**config.mk**
```make
export PLATFORM = ihp-sg13g2
export DESIGN_NAME = mul24_seq_flat
export DESIGN_NICKNAME = d
export VERILOG_FILES = /design/src/rtl/mul24_seq_if.sv /design/src/rtl/mul24_seq.sv /design/src/flat_wrapper.sv
export SDC_FILE = /design/constraint.sdc
export NUM_CORES = 1
export LEC_CHECK = 0
export BUFFER_PORTS_ARGS = -buffer_cell sg13g2_buf_2
export CELL_PAD_IN_SITES_DETAIL_PLACEMENT = 1
export CELL_PAD_IN_SITES_GLOBAL_PLACEMENT = 1
export CORE_ASPECT_RATIO = 0.5
export CORE_MARGIN = 25
export CORE_UTILIZATION = 40
export CTS_BUF_LIST = sg13g2_buf_2 sg13g2_buf_4 sg13g2_buf_8
export CTS_CLUSTER_DIAMETER = 200
export DETAILED_ROUTE_END_ITERATION = 16
export PLACE_DENSITY = 0.76
export SLEW_MARGIN = 10
export SYNTH_ARGS = -nofsm -noshare
export SYNTH_HDL_FRONTEND = slang
export SYNTH_SLANG_ARGS = --single-unit
```
**constraint.sdc**
```tcl
create_clock -name Clock -period 3.9 [get_ports Clock]
set_input_delay 0.39 -clock Clock [delete_from_list [all_inputs] [get_ports Clock]]
set_output_delay 0.39 -clock Clock [all_outputs]
set_load 0.02 [all_outputs]
```
**src/rtl/mul24_seq_if.sv**
```systemverilog
// Operand/result bundle between the ALU issue logic and the sequential multiplier.
// The master side drives a request, and the slave side returns the busy/done status and the registered product.
interface mul24_seq_if #(
  parameter int WIDTH = 24
);
  logic             Start;
  logic             Signed;
  logic [WIDTH-1:0] A;
  logic [WIDTH-1:0] B;
  logic             Busy;
  logic             Done;
  logic [WIDTH-1:0] ProductHi;
  logic [WIDTH-1:0] ProductLo;
  logic             Overflow;

  // Handshake: Start is accepted only while Busy is low. The operands are
  // captured on that edge. Done then pulses for one cycle, WIDTH+1 edges later.
  // The product and overflow flag stay valid from Done until the next Done.
  modport master (
    output Start, Signed, A, B,
    input  Busy, Done, ProductHi, ProductLo, Overflow
  );

  modport slave (
    input  Start, Signed, A, B,
    output Busy, Done, ProductHi, ProductLo, Overflow
  );
endinterface

```
**src/rtl/mul24_seq.sv**
```systemverilog
// Sequential shift-and-add multiplier that produces one partial-product bit per clock.
// It handles unsigned or two's-complement operands by multiplying magnitudes and then fixing the sign.
module mul24_seq #(
  parameter int WIDTH = 24
) (
  input  logic        Clock,
  input  logic        Reset_n,
  mul24_seq_if.slave  bus,
  output logic [1:0]  state_dbg
);

   localparam int CW = $clog2(WIDTH + 1);

   typedef enum logic [1:0] {
      S_IDLE = 2'd0,
      S_RUN  = 2'd1,
      S_DONE = 2'd2
   } state_t;

   state_t state, state_nxt;

   logic [WIDTH-1:0]   mcand;
   logic [WIDTH-1:0]   mplier;
   logic [2*WIDTH-1:0] acc;
   logic [CW-1:0]      cnt;
   logic               neg;
   logic               sgn;

   logic [WIDTH-1:0]   hi_q, lo_q;
   logic               ovf_q, busy_q, done_q;

   logic [WIDTH-1:0]   a_mag, b_mag;
   logic [WIDTH:0]     sum;
   logic [2*WIDTH-1:0] res;
   logic               res_ovf;
   logic               steps_done;

   assign steps_done = (cnt == CW'(WIDTH));

   // The magnitude of the most negative value is its own bit pattern, and it fits the unsigned datapath.
   always_comb begin
      a_mag = bus.A;
      b_mag = bus.B;
      if (bus.Signed && bus.A[WIDTH-1]) a_mag = ~bus.A + WIDTH'(1);
      if (bus.Signed && bus.B[WIDTH-1]) b_mag = ~bus.B + WIDTH'(1);
   end

   always_comb begin
      sum = {1'b0, acc[2*WIDTH-1:WIDTH]};
      if (mplier[0]) sum = sum + {1'b0, mcand};
   end

   always_comb begin
      res     = neg ? (~acc + (2*WIDTH)'(1)) : acc;
      res_ovf = sgn ? (res[2*WIDTH-1:WIDTH] != {WIDTH{res[WIDTH-1]}})
                    : (res[2*WIDTH-1:WIDTH] != '0);
   end

   always_ff @(posedge Clock or negedge Reset_n) begin
      if (!Reset_n) state <= S_IDLE;
      else          state <= state_nxt;
   end

   always_comb begin
      state_nxt = state;
      case (state)
         S_IDLE:  if (bus.Start) state_nxt = S_RUN;
         S_RUN:   if (steps_done) state_nxt = S_DONE;
         S_DONE:  state_nxt = S_IDLE;
         default: state_nxt = S_IDLE;
      endcase
   end

   always_ff @(posedge Clock or negedge Reset_n) begin
      if (!Reset_n) begin
         mcand  <= '0;
         mplier <= '0;
         acc    <= '0;
         cnt    <= '0;
         neg    <= 1'b0;
         sgn    <= 1'b0;
         hi_q   <= '0;
         lo_q   <= '0;
         ovf_q  <= 1'b0;
         busy_q <= 1'b0;
         done_q <= 1'b0;
      end else begin
         busy_q <= (state_nxt != S_IDLE);
         done_q <= (state_nxt == S_DONE);
         case (state)
            S_IDLE: begin
               if (bus.Start) begin
                  mcand  <= a_mag;
                  mplier <= b_mag;
                  neg    <= bus.Signed & (bus.A[WIDTH-1] ^ bus.B[WIDTH-1]);
                  sgn    <= bus.Signed;
                  acc    <= '0;
                  cnt    <= '0;
               end
            end
            S_RUN: begin
               if (!steps_done) begin
                  // The carry bit from the upper-half add shifts into the accumulator MSB.
                  acc    <= {sum, acc[WIDTH-1:1]};
                  mplier <= mplier >> 1;
                  cnt    <= cnt + CW'(1);
               end else begin
                  hi_q  <= res[2*WIDTH-1:WIDTH];
                  lo_q  <= res[WIDTH-1:0];
                  ovf_q <= res_ovf;
               end
            end
            default: ;
         endcase
      end
   end

   assign bus.Busy      = busy_q;
   assign bus.Done      = done_q;
   assign bus.ProductHi = hi_q;
   assign bus.ProductLo = lo_q;
   assign bus.Overflow  = ovf_q;
   assign state_dbg     = state;

endmodule

```
**src/flat_wrapper.sv**
```systemverilog
// flat-port wrapper written by rule: the top's interface ports become plain ports
module mul24_seq_flat 
#(
  parameter int WIDTH = 24
)
  (Clock, Reset_n, state_dbg, bus_Start, bus_Signed, bus_A, bus_B, bus_Busy, bus_Done, bus_ProductHi, bus_ProductLo, bus_Overflow);
  mul24_seq_if #(.WIDTH(WIDTH)) bus_i ();
  input  logic Clock;
  input  logic Reset_n;
  output logic [1:0] state_dbg;
  input wire logic [$bits(bus_i.Start)-1:0] bus_Start;
  input wire logic [$bits(bus_i.Signed)-1:0] bus_Signed;
  input wire logic [$bits(bus_i.A)-1:0] bus_A;
  input wire logic [$bits(bus_i.B)-1:0] bus_B;
  output wire logic [$bits(bus_i.Busy)-1:0] bus_Busy;
  output wire logic [$bits(bus_i.Done)-1:0] bus_Done;
  output wire logic [$bits(bus_i.ProductHi)-1:0] bus_ProductHi;
  output wire logic [$bits(bus_i.ProductLo)-1:0] bus_ProductLo;
  output wire logic [$bits(bus_i.Overflow)-1:0] bus_Overflow;
  assign bus_i.Start = bus_Start;
  assign bus_i.Signed = bus_Signed;
  assign bus_i.A = bus_A;
  assign bus_i.B = bus_B;
  assign bus_Busy = bus_i.Busy;
  assign bus_Done = bus_i.Done;
  assign bus_ProductHi = bus_i.ProductHi;
  assign bus_ProductLo = bus_i.ProductLo;
  assign bus_Overflow = bus_i.Overflow;
  mul24_seq #(.WIDTH(WIDTH)) u_core (.Clock(Clock), .Reset_n(Reset_n), .bus(bus_i), .state_dbg(state_dbg));
endmodule
```
==> results by group, run 1 <==
Run status
  – Outcome: finished with violations
  – Violated checks: max-fanout violations

Drt
  – ANT nets after route: 0
  – Routed WL per cell: about 29 microns
  – Vias/cell: 6.44
  – DRC viols: 0
  – Final wirelength: ~40000 microns
  – DR pass1 iterations: 4
  – Vias after detailed routing: about 9000
  – Iter 0 DRT Violations: between 400 and 500

Clocking
  – Post-CTS sizing: 0
  – Clock tree sinks: about 160
  – CTS Root Cell: buf_8
  – CTS tree: done
  – Total CTS buffers: 49
  – CTS Buffer Depth: 3
  – Worst skew pair latency: approximately 0.31 ns
  – Htree depth: 5
  – Worst-path clk slew: around 0.030 ns
  – Post-CTS setup buffer count: 0
  – Hold-fix buffers, CTS: 0

Floorplanning
  – Initial Util: 0.408
  – Die height: 200 microns
  – Site Rows: 39
  – Core ar.: 0.0442 sq mm
  – Die W: between 300 and 400 microns
  – # Taps: 0
  – Die area: 0.0702 sq mm
  – Ports: 105

Placement
  – GPL Wtd Cong: between 0.5 and 0.6
  – Placed insts: between 1000 and 1500
  – # port buffers: around 100
  – Post-DP HPWL: roughly 32000 microns
  – Area after DPL: roughly 0.019 sq mm

Power
  – PD cells: about 390 mW/mm^2
  – Leak: roughly 1.5 uW
  – VDD IR-drop max: about 12 mV

Setup path
  – Crit path DAT: about 2.7 ns
  – Setup CP Type: reg -> reg
  – CP max FO: 6
  – CP most frequent cell: o21ai_1
  – Crit-path cells: or4_1, or4_1, nor4_2, nand4_1, buf_1, o21ai_1, and4_1, o21ai_1, nor4_2, nand4_1, o21ai_1, a21oi_1
  – Worst setup SP type: register
  – Reg2Reg Setup Slack: 1.39 ns
  – Critical path capture point type: register
  – CP required: approximately 4 ns
  – Slowest library cell on the worst path: nand4_1
  – CP max stage delay: around 0.3 ns

Timing
  – Tcrit/Tclk final: 0.644
  – Min Tclk post-route: about 2.5 ns
  – Worst-Margin Slew: around 0.35 ns
  – Rel. slew slack: 0.861
  – RSZ-0062 raised after global routing: no
  – Hold Vio Cnt, Final: 0
  – Setup Viol. Count Final: 0
  – FMAX: about 0.4 GHz
  – Final setup TNS: 0 ns
  – Setup Skew: around 0.0077 ns
  – Max-fanout violation count: 1
  – Max-slew violation count: 0
  – Hold Slack: between 0.2 and 0.3 ns

Global routing
  – Grt ovf: 0
  – Vias in the first global route: about 9400
  – Largest net degree at the start of global routing: 17
  – First-pass GRT wire length: around 63000 microns
  – Tot GR Track Use: 0.0747
  – Initial antenna violation count: 0

Hold path
  – HP Class: in -> reg

Synth
  – Syn. warnings: 1
  – Synth top area share: 0.420
  – Synth Register Bits: around 160
  – Synth area leader: dfrbpq_1
  – Sequential fraction of the synthesis area: 0.420
  – Mapped cell area: 0.0181 sq mm
  – Avg Cell Area, Syn: 14.5 sq um
  – Synth Net Count: ~1300
  – Count leader, synth: dfrbpq_1
  – Synth area leaders: dfrbpq_1, o21ai_1, xnor2_1
  – Library cells used by synthesis: 32
  – Main synth FF type: dfrbpq_1
  – Top post-synthesis cells by count: dfrbpq_1, o21ai_1, nor2_1
  – Post-Syn Instances: roughly 1200

Job
  – Max Cap Violations: 0

Layout
  – Post-layout util: 0.455
  – Nets: between 1000 and 1500
  – Area grow syn2layout: 11.5%
  – Design area: 0.0201 sq mm
  – Share of cells above drive strength 1: 0.117
  – # diodes: 0
  – Fin cells: ~1400
-- power by group --
part | switching (uW) | total, uW | internal [uW]
Clock | 497 | 1420 | 922
Sequential | 460 | 3600 | 3140
Combinational | 1750 | 2920 | 1160
Total | 2710 | 7930 | 5220
-- worst max-delay path: cells and delay by family, from the launching register on --
| kind | cells | cell delay, ns |
|---|---|---|
| buf+inv | 1 | 0.19 |
| compound gates | 4 | 0.45 |
| simple gates | 7 | 1.52 |
| flops | 1 | 0.22 |
-- cell families after synthesis --
logic type	count (synthesis)	synth area share
mux	12	0.0121
buf+inv	196	0.0739
flops	155	0.420
xor+xnor	123	0.0989
compound gates	290	0.159
simple gates	471	0.236
-- per-layer routing --
| metal | track usage | routed length, microns | up-vias |
|---|---|---|---|
| Metal1 | - | - | 4686 |
| Metal2 | 0.189 | 22200 | 4263 |
| Metal3 | 0.117 | 17400 | 96 |
| Metal4 | 0 | 585 | 0 |
| Metal5 | 0 | 0 | - |
-- per-stage QoR --
stage | setup WS (ns) | power (uW)
5_1_grt | 1.17 | 8460
4_1_cts | 1.43 | 7980
3_3_place_gp | 1.54 | 6390
6_report | 1.39 | 7930
2_1_floorplan | 1.79 | 5630
3_5_place_dp | 1.45 | 6540
-- path summary, 6_finish.rpt --
check                                               from                              endpoint  depth (start not counted)
min                                            bus_B[23]         u_core.mplier[23]$_DFFE_PN0P_                          3
max                            u_core.acc[1]$_DFFE_PN0P_       u_core.bus.Overflow$_DFFE_PN0P_                         12
max in group asynchronous                        Reset_n  u_core.bus.ProductLo[19]$_DFFE_PN0P_                          5
max reg2reg                    u_core.acc[1]$_DFFE_PN0P_       u_core.bus.Overflow$_DFFE_PN0P_                         12
min in group asynchronous                        Reset_n            u_core.acc[36]$_DFFE_PN0P_                          1
min reg2reg                u_core.mplier[23]$_DFFE_PN0P_         u_core.mplier[23]$_DFFE_PN0P_                          2
-- state kept, by name, indices dropped and copies added, names as in the netlist --
signal and count:
u_core.acc 48, u_core.state_dbg 1, u_core.bus.Busy 1, u_core.bus.ProductLo 24, u_core.mcand 24, u_core.cnt 5, u_core.neg 1, u_core.bus.Overflow 1
u_core.mplier 24, u_core.sgn 1, u_core.bus.Done 1, u_core.bus.ProductHi 24
-- cell usage in the layout (no fill, tap or decap), types with 12 or more instances in the layout --
| cell type | instances |
|---|---|
| dfrbpq_1 | 155 |
| o21ai_1 | 126 |
| nor2_1 | 122 |
| buf_1 | 119 |
| nand2_1 | 111 |
| buf_2 | 104 |
| inv_1 | 82 |
| a22oi_1 | 72 |
| a21oi_1 | 67 |
| xnor2_1 | 66 |
| xor2_1 | 57 |
| buf_8 | 49 |
| nand4_1 | 36 |
| nand3_1 | 29 |
| nor3_1 | 29 |
| or2_1 | 19 |
| and2_1 | 18 |
| nand3b_1 | 18 |
| nor2b_1 | 17 |
| a21o_1 | 16 |
| nand2b_1 | 15 |
| nor4_1 | 13 |
| mux2_1 | 12 |
-- area by class of cell --
type                            count  area [sq um]
Fill cell                        3134         24100
Clock inverter                      5          27.2
Inverter                           77           419
Timing Repair Buffer              223          1810
Sequential cell                   155          7590
Multi-Input combinational cell    896          9130
Clock buffer                       49          1160
No activity file was read; power rests on OpenSTA's default activity.
==> run 2: changes to the inputs <==
--- a/config.mk
+++ b/config.mk
@@ -5,6 +5,7 @@
 export SDC_FILE = /design/constraint.sdc
 export NUM_CORES = 1
 export LEC_CHECK = 0
+export ABC_AREA = 1
 export BUFFER_PORTS_ARGS = -buffer_cell sg13g2_buf_2
 export CELL_PAD_IN_SITES_DETAIL_PLACEMENT = 1
 export CELL_PAD_IN_SITES_GLOBAL_PLACEMENT = 1
@@ -14,7 +15,7 @@
 export CTS_BUF_LIST = sg13g2_buf_2 sg13g2_buf_4 sg13g2_buf_8
 export CTS_CLUSTER_DIAMETER = 200
 export DETAILED_ROUTE_END_ITERATION = 16
-export PLACE_DENSITY = 0.76
+export PLACE_DENSITY = 0.78
 export SLEW_MARGIN = 10
 export SYNTH_ARGS = -nofsm -noshare
 export SYNTH_HDL_FRONTEND = slang
==> constraint.sdc (replaced) <==
create_clock -name Clock -period 2.6 [get_ports Clock]
set_input_delay 0.26 -clock Clock [delete_from_list [all_inputs] [get_ports Clock]]
set_output_delay 0.26 -clock Clock [all_outputs]
set_load 0.02 [all_outputs]
==> run 2 against run 1 <==
  * The run ends with max-fanout violations, negative setup slack unresolved
  * Die area fell by 5.1%
  * Clock power rose by 51%
  * First-iteration DRC count fell by 17%
  * Register-to-register slack got worse by 1.5 ns
  * Worst setup slack got worse by 1.6 ns
  * Combinational power rose by 100%
  * Core utilization rose by 3.8 points
  * Final cell count rose by 13%
  * Sequential power rose by 49%
  * Critical path depth rose by 25
  * Largest power group is now combinational cells
==> results by group, run 2 <==
Run status
  – Outcome: finished with violations
  – Violated checks: max-fanout violations, negative setup slack

Setup path
  – Slowest library cell on the worst path: nand3b_1
  – Worst setup SP type: input pin
  – Crit path max-delay family: buffers and inverters
  – Buf/Inv on CP: 33 (+32)
  – CP max stage delay: 0.15 ns (-0.15 ns)
  – CP most frequent cell: buf_1
  – Crit path DAT: 3.00 ns (+0.31 ns)
  – Critical path capture point type: register
  – Setup CP Type: in -> reg
  – CP required: 2.78 ns (-1.30 ns)
  – CP max FO: 2 (-4)

Floorplanning
  – Site Rows: 38 (-2.6%)
  – Ports: 105 (unchanged)
  – Core ar.: 0.0417 sq mm (-5.7%)
  – Die W: 341 microns (-2.7%)
  – # Taps: 0 (unchanged)
  – Die height: 195 microns (-2.4%)
  – Initial Util: 0.406 (-0.00267)
  – Die area: 0.0666 sq mm (-5.1%)

Timing
  – Worst-Margin Slew: 0.398 ns (+0.0510 ns)
  – Setup WS post-layout: -0.223 ns (-1.61 ns)
  – Rel. slew slack: 0.841 (-0.0203)
  – Max-slew violation count: 0 (unchanged)
  – Min Tclk post-route: roughly 2.8 ns
  – Setup Viol. Count Final: 5 (+5)
  – FMAX: roughly 0.35 GHz
  – Setup Skew: 0.00874 ns (+0.00105 ns)
  – RSZ-0062 raised after global routing: yes
  – Tcrit/Tclk final: 1.09
  – Max-fanout violation count: 1 (unchanged)
  – Hold Vio Cnt, Final: 0 (unchanged)
  – Hold Slack: 0.155 ns (-0.131 ns)
  – Final setup TNS: -0.661 ns (-0.661 ns)

Drt
  – ANT nets after route: 0 (unchanged)
  – Routed WL per cell: 26.0 microns (-9.2%)
  – Vias/cell: 5.83 (-9.4%)
  – DR pass1 iterations: 4 (unchanged)
  – Final wirelength: 41400 microns (+2.9%)
  – DRC viols: 0 (unchanged)
  – Vias after detailed routing: 9291 (+2.7%)
  – Iter 0 DRT Violations: 395 (-17%)

Synth
  – Synth Register Bits: 155 (unchanged)
  – Top post-synthesis cells by count: nand2_1, nor2_1, dfrbpq_1
  – Main synth FF type: dfrbpq_1
  – Synth top area share: 0.449 (+0.0282)
  – Library cells used by synthesis: 26 (-19%)
  – Post-Syn Instances: 1241 (-0.48%)
  – Mapped cell area: 0.0169 sq mm (-6.3%)
  – Synth Net Count: 1293 (-0.46%)
  – Synth area leader: dfrbpq_1
  – Sequential fraction of the synthesis area: 0.449 (+0.0282)
  – Synth area leaders: dfrbpq_1, nand2_1, nor2_1
  – Syn. warnings: 1 (unchanged)
  – Avg Cell Area, Syn: 13.6 sq um (-5.8%)
  – Count leader, synth: nand2_1

Clocking
  – CTS tree: done
  – CTS Root Cell: buf_8
  – Clock tree sinks: 155 (unchanged)
  – Total CTS buffers: 49 (unchanged)
  – Worst-path clk slew: 0.02 ns (about the same)
  – CTS Buffer Depth: 3 (unchanged)
  – Worst skew pair latency: 0.31 ns (about the same)
  – Htree depth: 5 (unchanged)
  – Hold-fix buffers, CTS: 0 (unchanged)

Placement
  – Post-DP HPWL: 31300 microns (-2.7%)
  – GPL Wtd Cong: 0.499 (-4.5%)
  – Area after DPL: 0.0188 sq mm (-1.0%)
  – # port buffers: 104 (unchanged)

Layout
  – Post-layout util: 0.494 (+0.0383)
  – Largest register FFs: 48 (unchanged)
  – Commonest non-fill, non-tap cell in the layout: buf_1
  – # diodes: 0 (unchanged)
  – Design area: 0.0206 sq mm (+2.2%)
  – Share of cells above drive strength 1: 0.134 (+0.0170)
  – Fill count: 3024 (-3.5%)
  – Nets: 1642 (+13%)
  – Most flop-heavy register: u_core.acc
  – Area grow syn2layout: 21.7%
  – Most frequent cells in the layout: buf_1, nand2_1, nor2_1

Global routing
  – Vias in the first global route: 9441 (-0.042%)
  – Metal3 GRT Util: 0.124 (+0.00603)
  – Initial antenna violation count: 0 (unchanged)
  – GR Util Metal4: 0.00146 (+0.00146)
  – GR Layer Usage Metal2: 0.185 (-0.00468)
  – Grt peak-use layer: Metal2
  – Grt ovf: 0 (unchanged)
  – Largest net degree at the start of global routing: 17 (unchanged)
  – Tot GR Track Use: 0.0758 (+0.00111)
  – First-pass GRT wire length: 61300 microns (-3.2%)

Hold path
  – HP Class: in -> reg

Job
  – Max Cap Violations: 0 (unchanged)

Power
  – Leak: 1.26 uW (-14%)
  – PD cells: 653 mW/mm^2 (+66%)
  – VDD IR-drop max: 13.8 mV (+12%)
  – Power Total: 13400 uW (+69%)
-- run 2: what timing repair did --
item | 4_1_cts | 5_1_grt
setup buffers | 2 | 70
resized for setup | 5 | 27
pin swaps | 1 | 10
endpoints found under the setup margin | 1 | 14
-- run 2: final cells by class --
type | instances | area [sq um] | share of cell area
clock buffers | 49 | 1160 | 0.0561
clock inverters | 5 | 27.2 | 0.00132
inverters | 127 | 697 | 0.0338
multi-input cells | 900 | 8310 | 0.404
flip-flops and latches | 155 | 7600 | 0.369
repair buffers | 357 | 2800 | 0.136
-- run 2: stage by stage --
stage | setup slack (ns) | std cells
2_1_floorplan | 0.0518 | 1241
3_3_place_gp | -0.0497 | 1467
3_5_place_dp | -0.220 | 1467
4_1_cts | -0.0906 | 1523
5_1_grt | -0.415 | 1593
6_report | -0.223 | 1593
-- run 2: logic make-up after synthesis --
kind of cell	count (synthesis)	synth area share
mux	6	0.00643
buf+inv	186	0.0668
flops	155	0.449
simple gates	570	0.270
compound gates	226	0.124
xor+xnor	98	0.0841
-- run 2: worst paths after layout --
path,cells after the start,slack [ns],start,end
min in group asynchronous,1,0.23,Reset_n,u_core.bus.ProductLo[5]$_DFFE_PN0P_
min reg2reg,2,0.30,u_core.bus.ProductLo[18]$_DFFE_PN0P_,u_core.bus.ProductLo[18]$_DFFE_PN0P_
max reg2reg,23,-0.16,u_core.acc[1]$_DFFE_PN0P_,u_core.bus.Overflow$_DFFE_PN0P_
min,3,0.15,bus_Start,u_core.bus.Busy$_DFF_PN0_
max in group asynchronous,4,1.61,Reset_n,u_core.acc[23]$_DFFE_PN0P_
max,37,-0.22,bus_A[0],u_core.mcand[3]$_DFFE_PN0P_
-- run 2: per-layer routing --
metal | wire length, microns | vias to the layer above
Metal1 | - | 4834
Metal2 | 23000 | 4322
Metal3 | 17500 | 133
Metal4 | 925 | 2
Metal5 | 4 | -
-- run 2: power by group --
part	internal, uW	switching (uW)
clock	1380	762
combinational	2310	3600
sequential	4810	573
-- run 2: worst register-to-register path: stages, from the launching register on --
cell and delay, ns:
dfrbpq_1 0.18, nor2_2 0.07, nand4_1 0.16, nor3_2 0.13, nand4_1 0.17, nor3_2 0.13
nand4_1 0.18, nor3_2 0.12, nand4_1 0.15, buf_2 0.12, buf_2 0.08, nor3_2 0.17
nand4_1 0.14, nand2_1 0.07, xnor2_1 0.16, nand2_1 0.09, nor2_1 0.10, nand2_2 0.06
nor2_2 0.05, nand3_1 0.12, nor2_1 0.08, nor2b_1 0.05, nand2_2 0.04, nand2_2 0.03
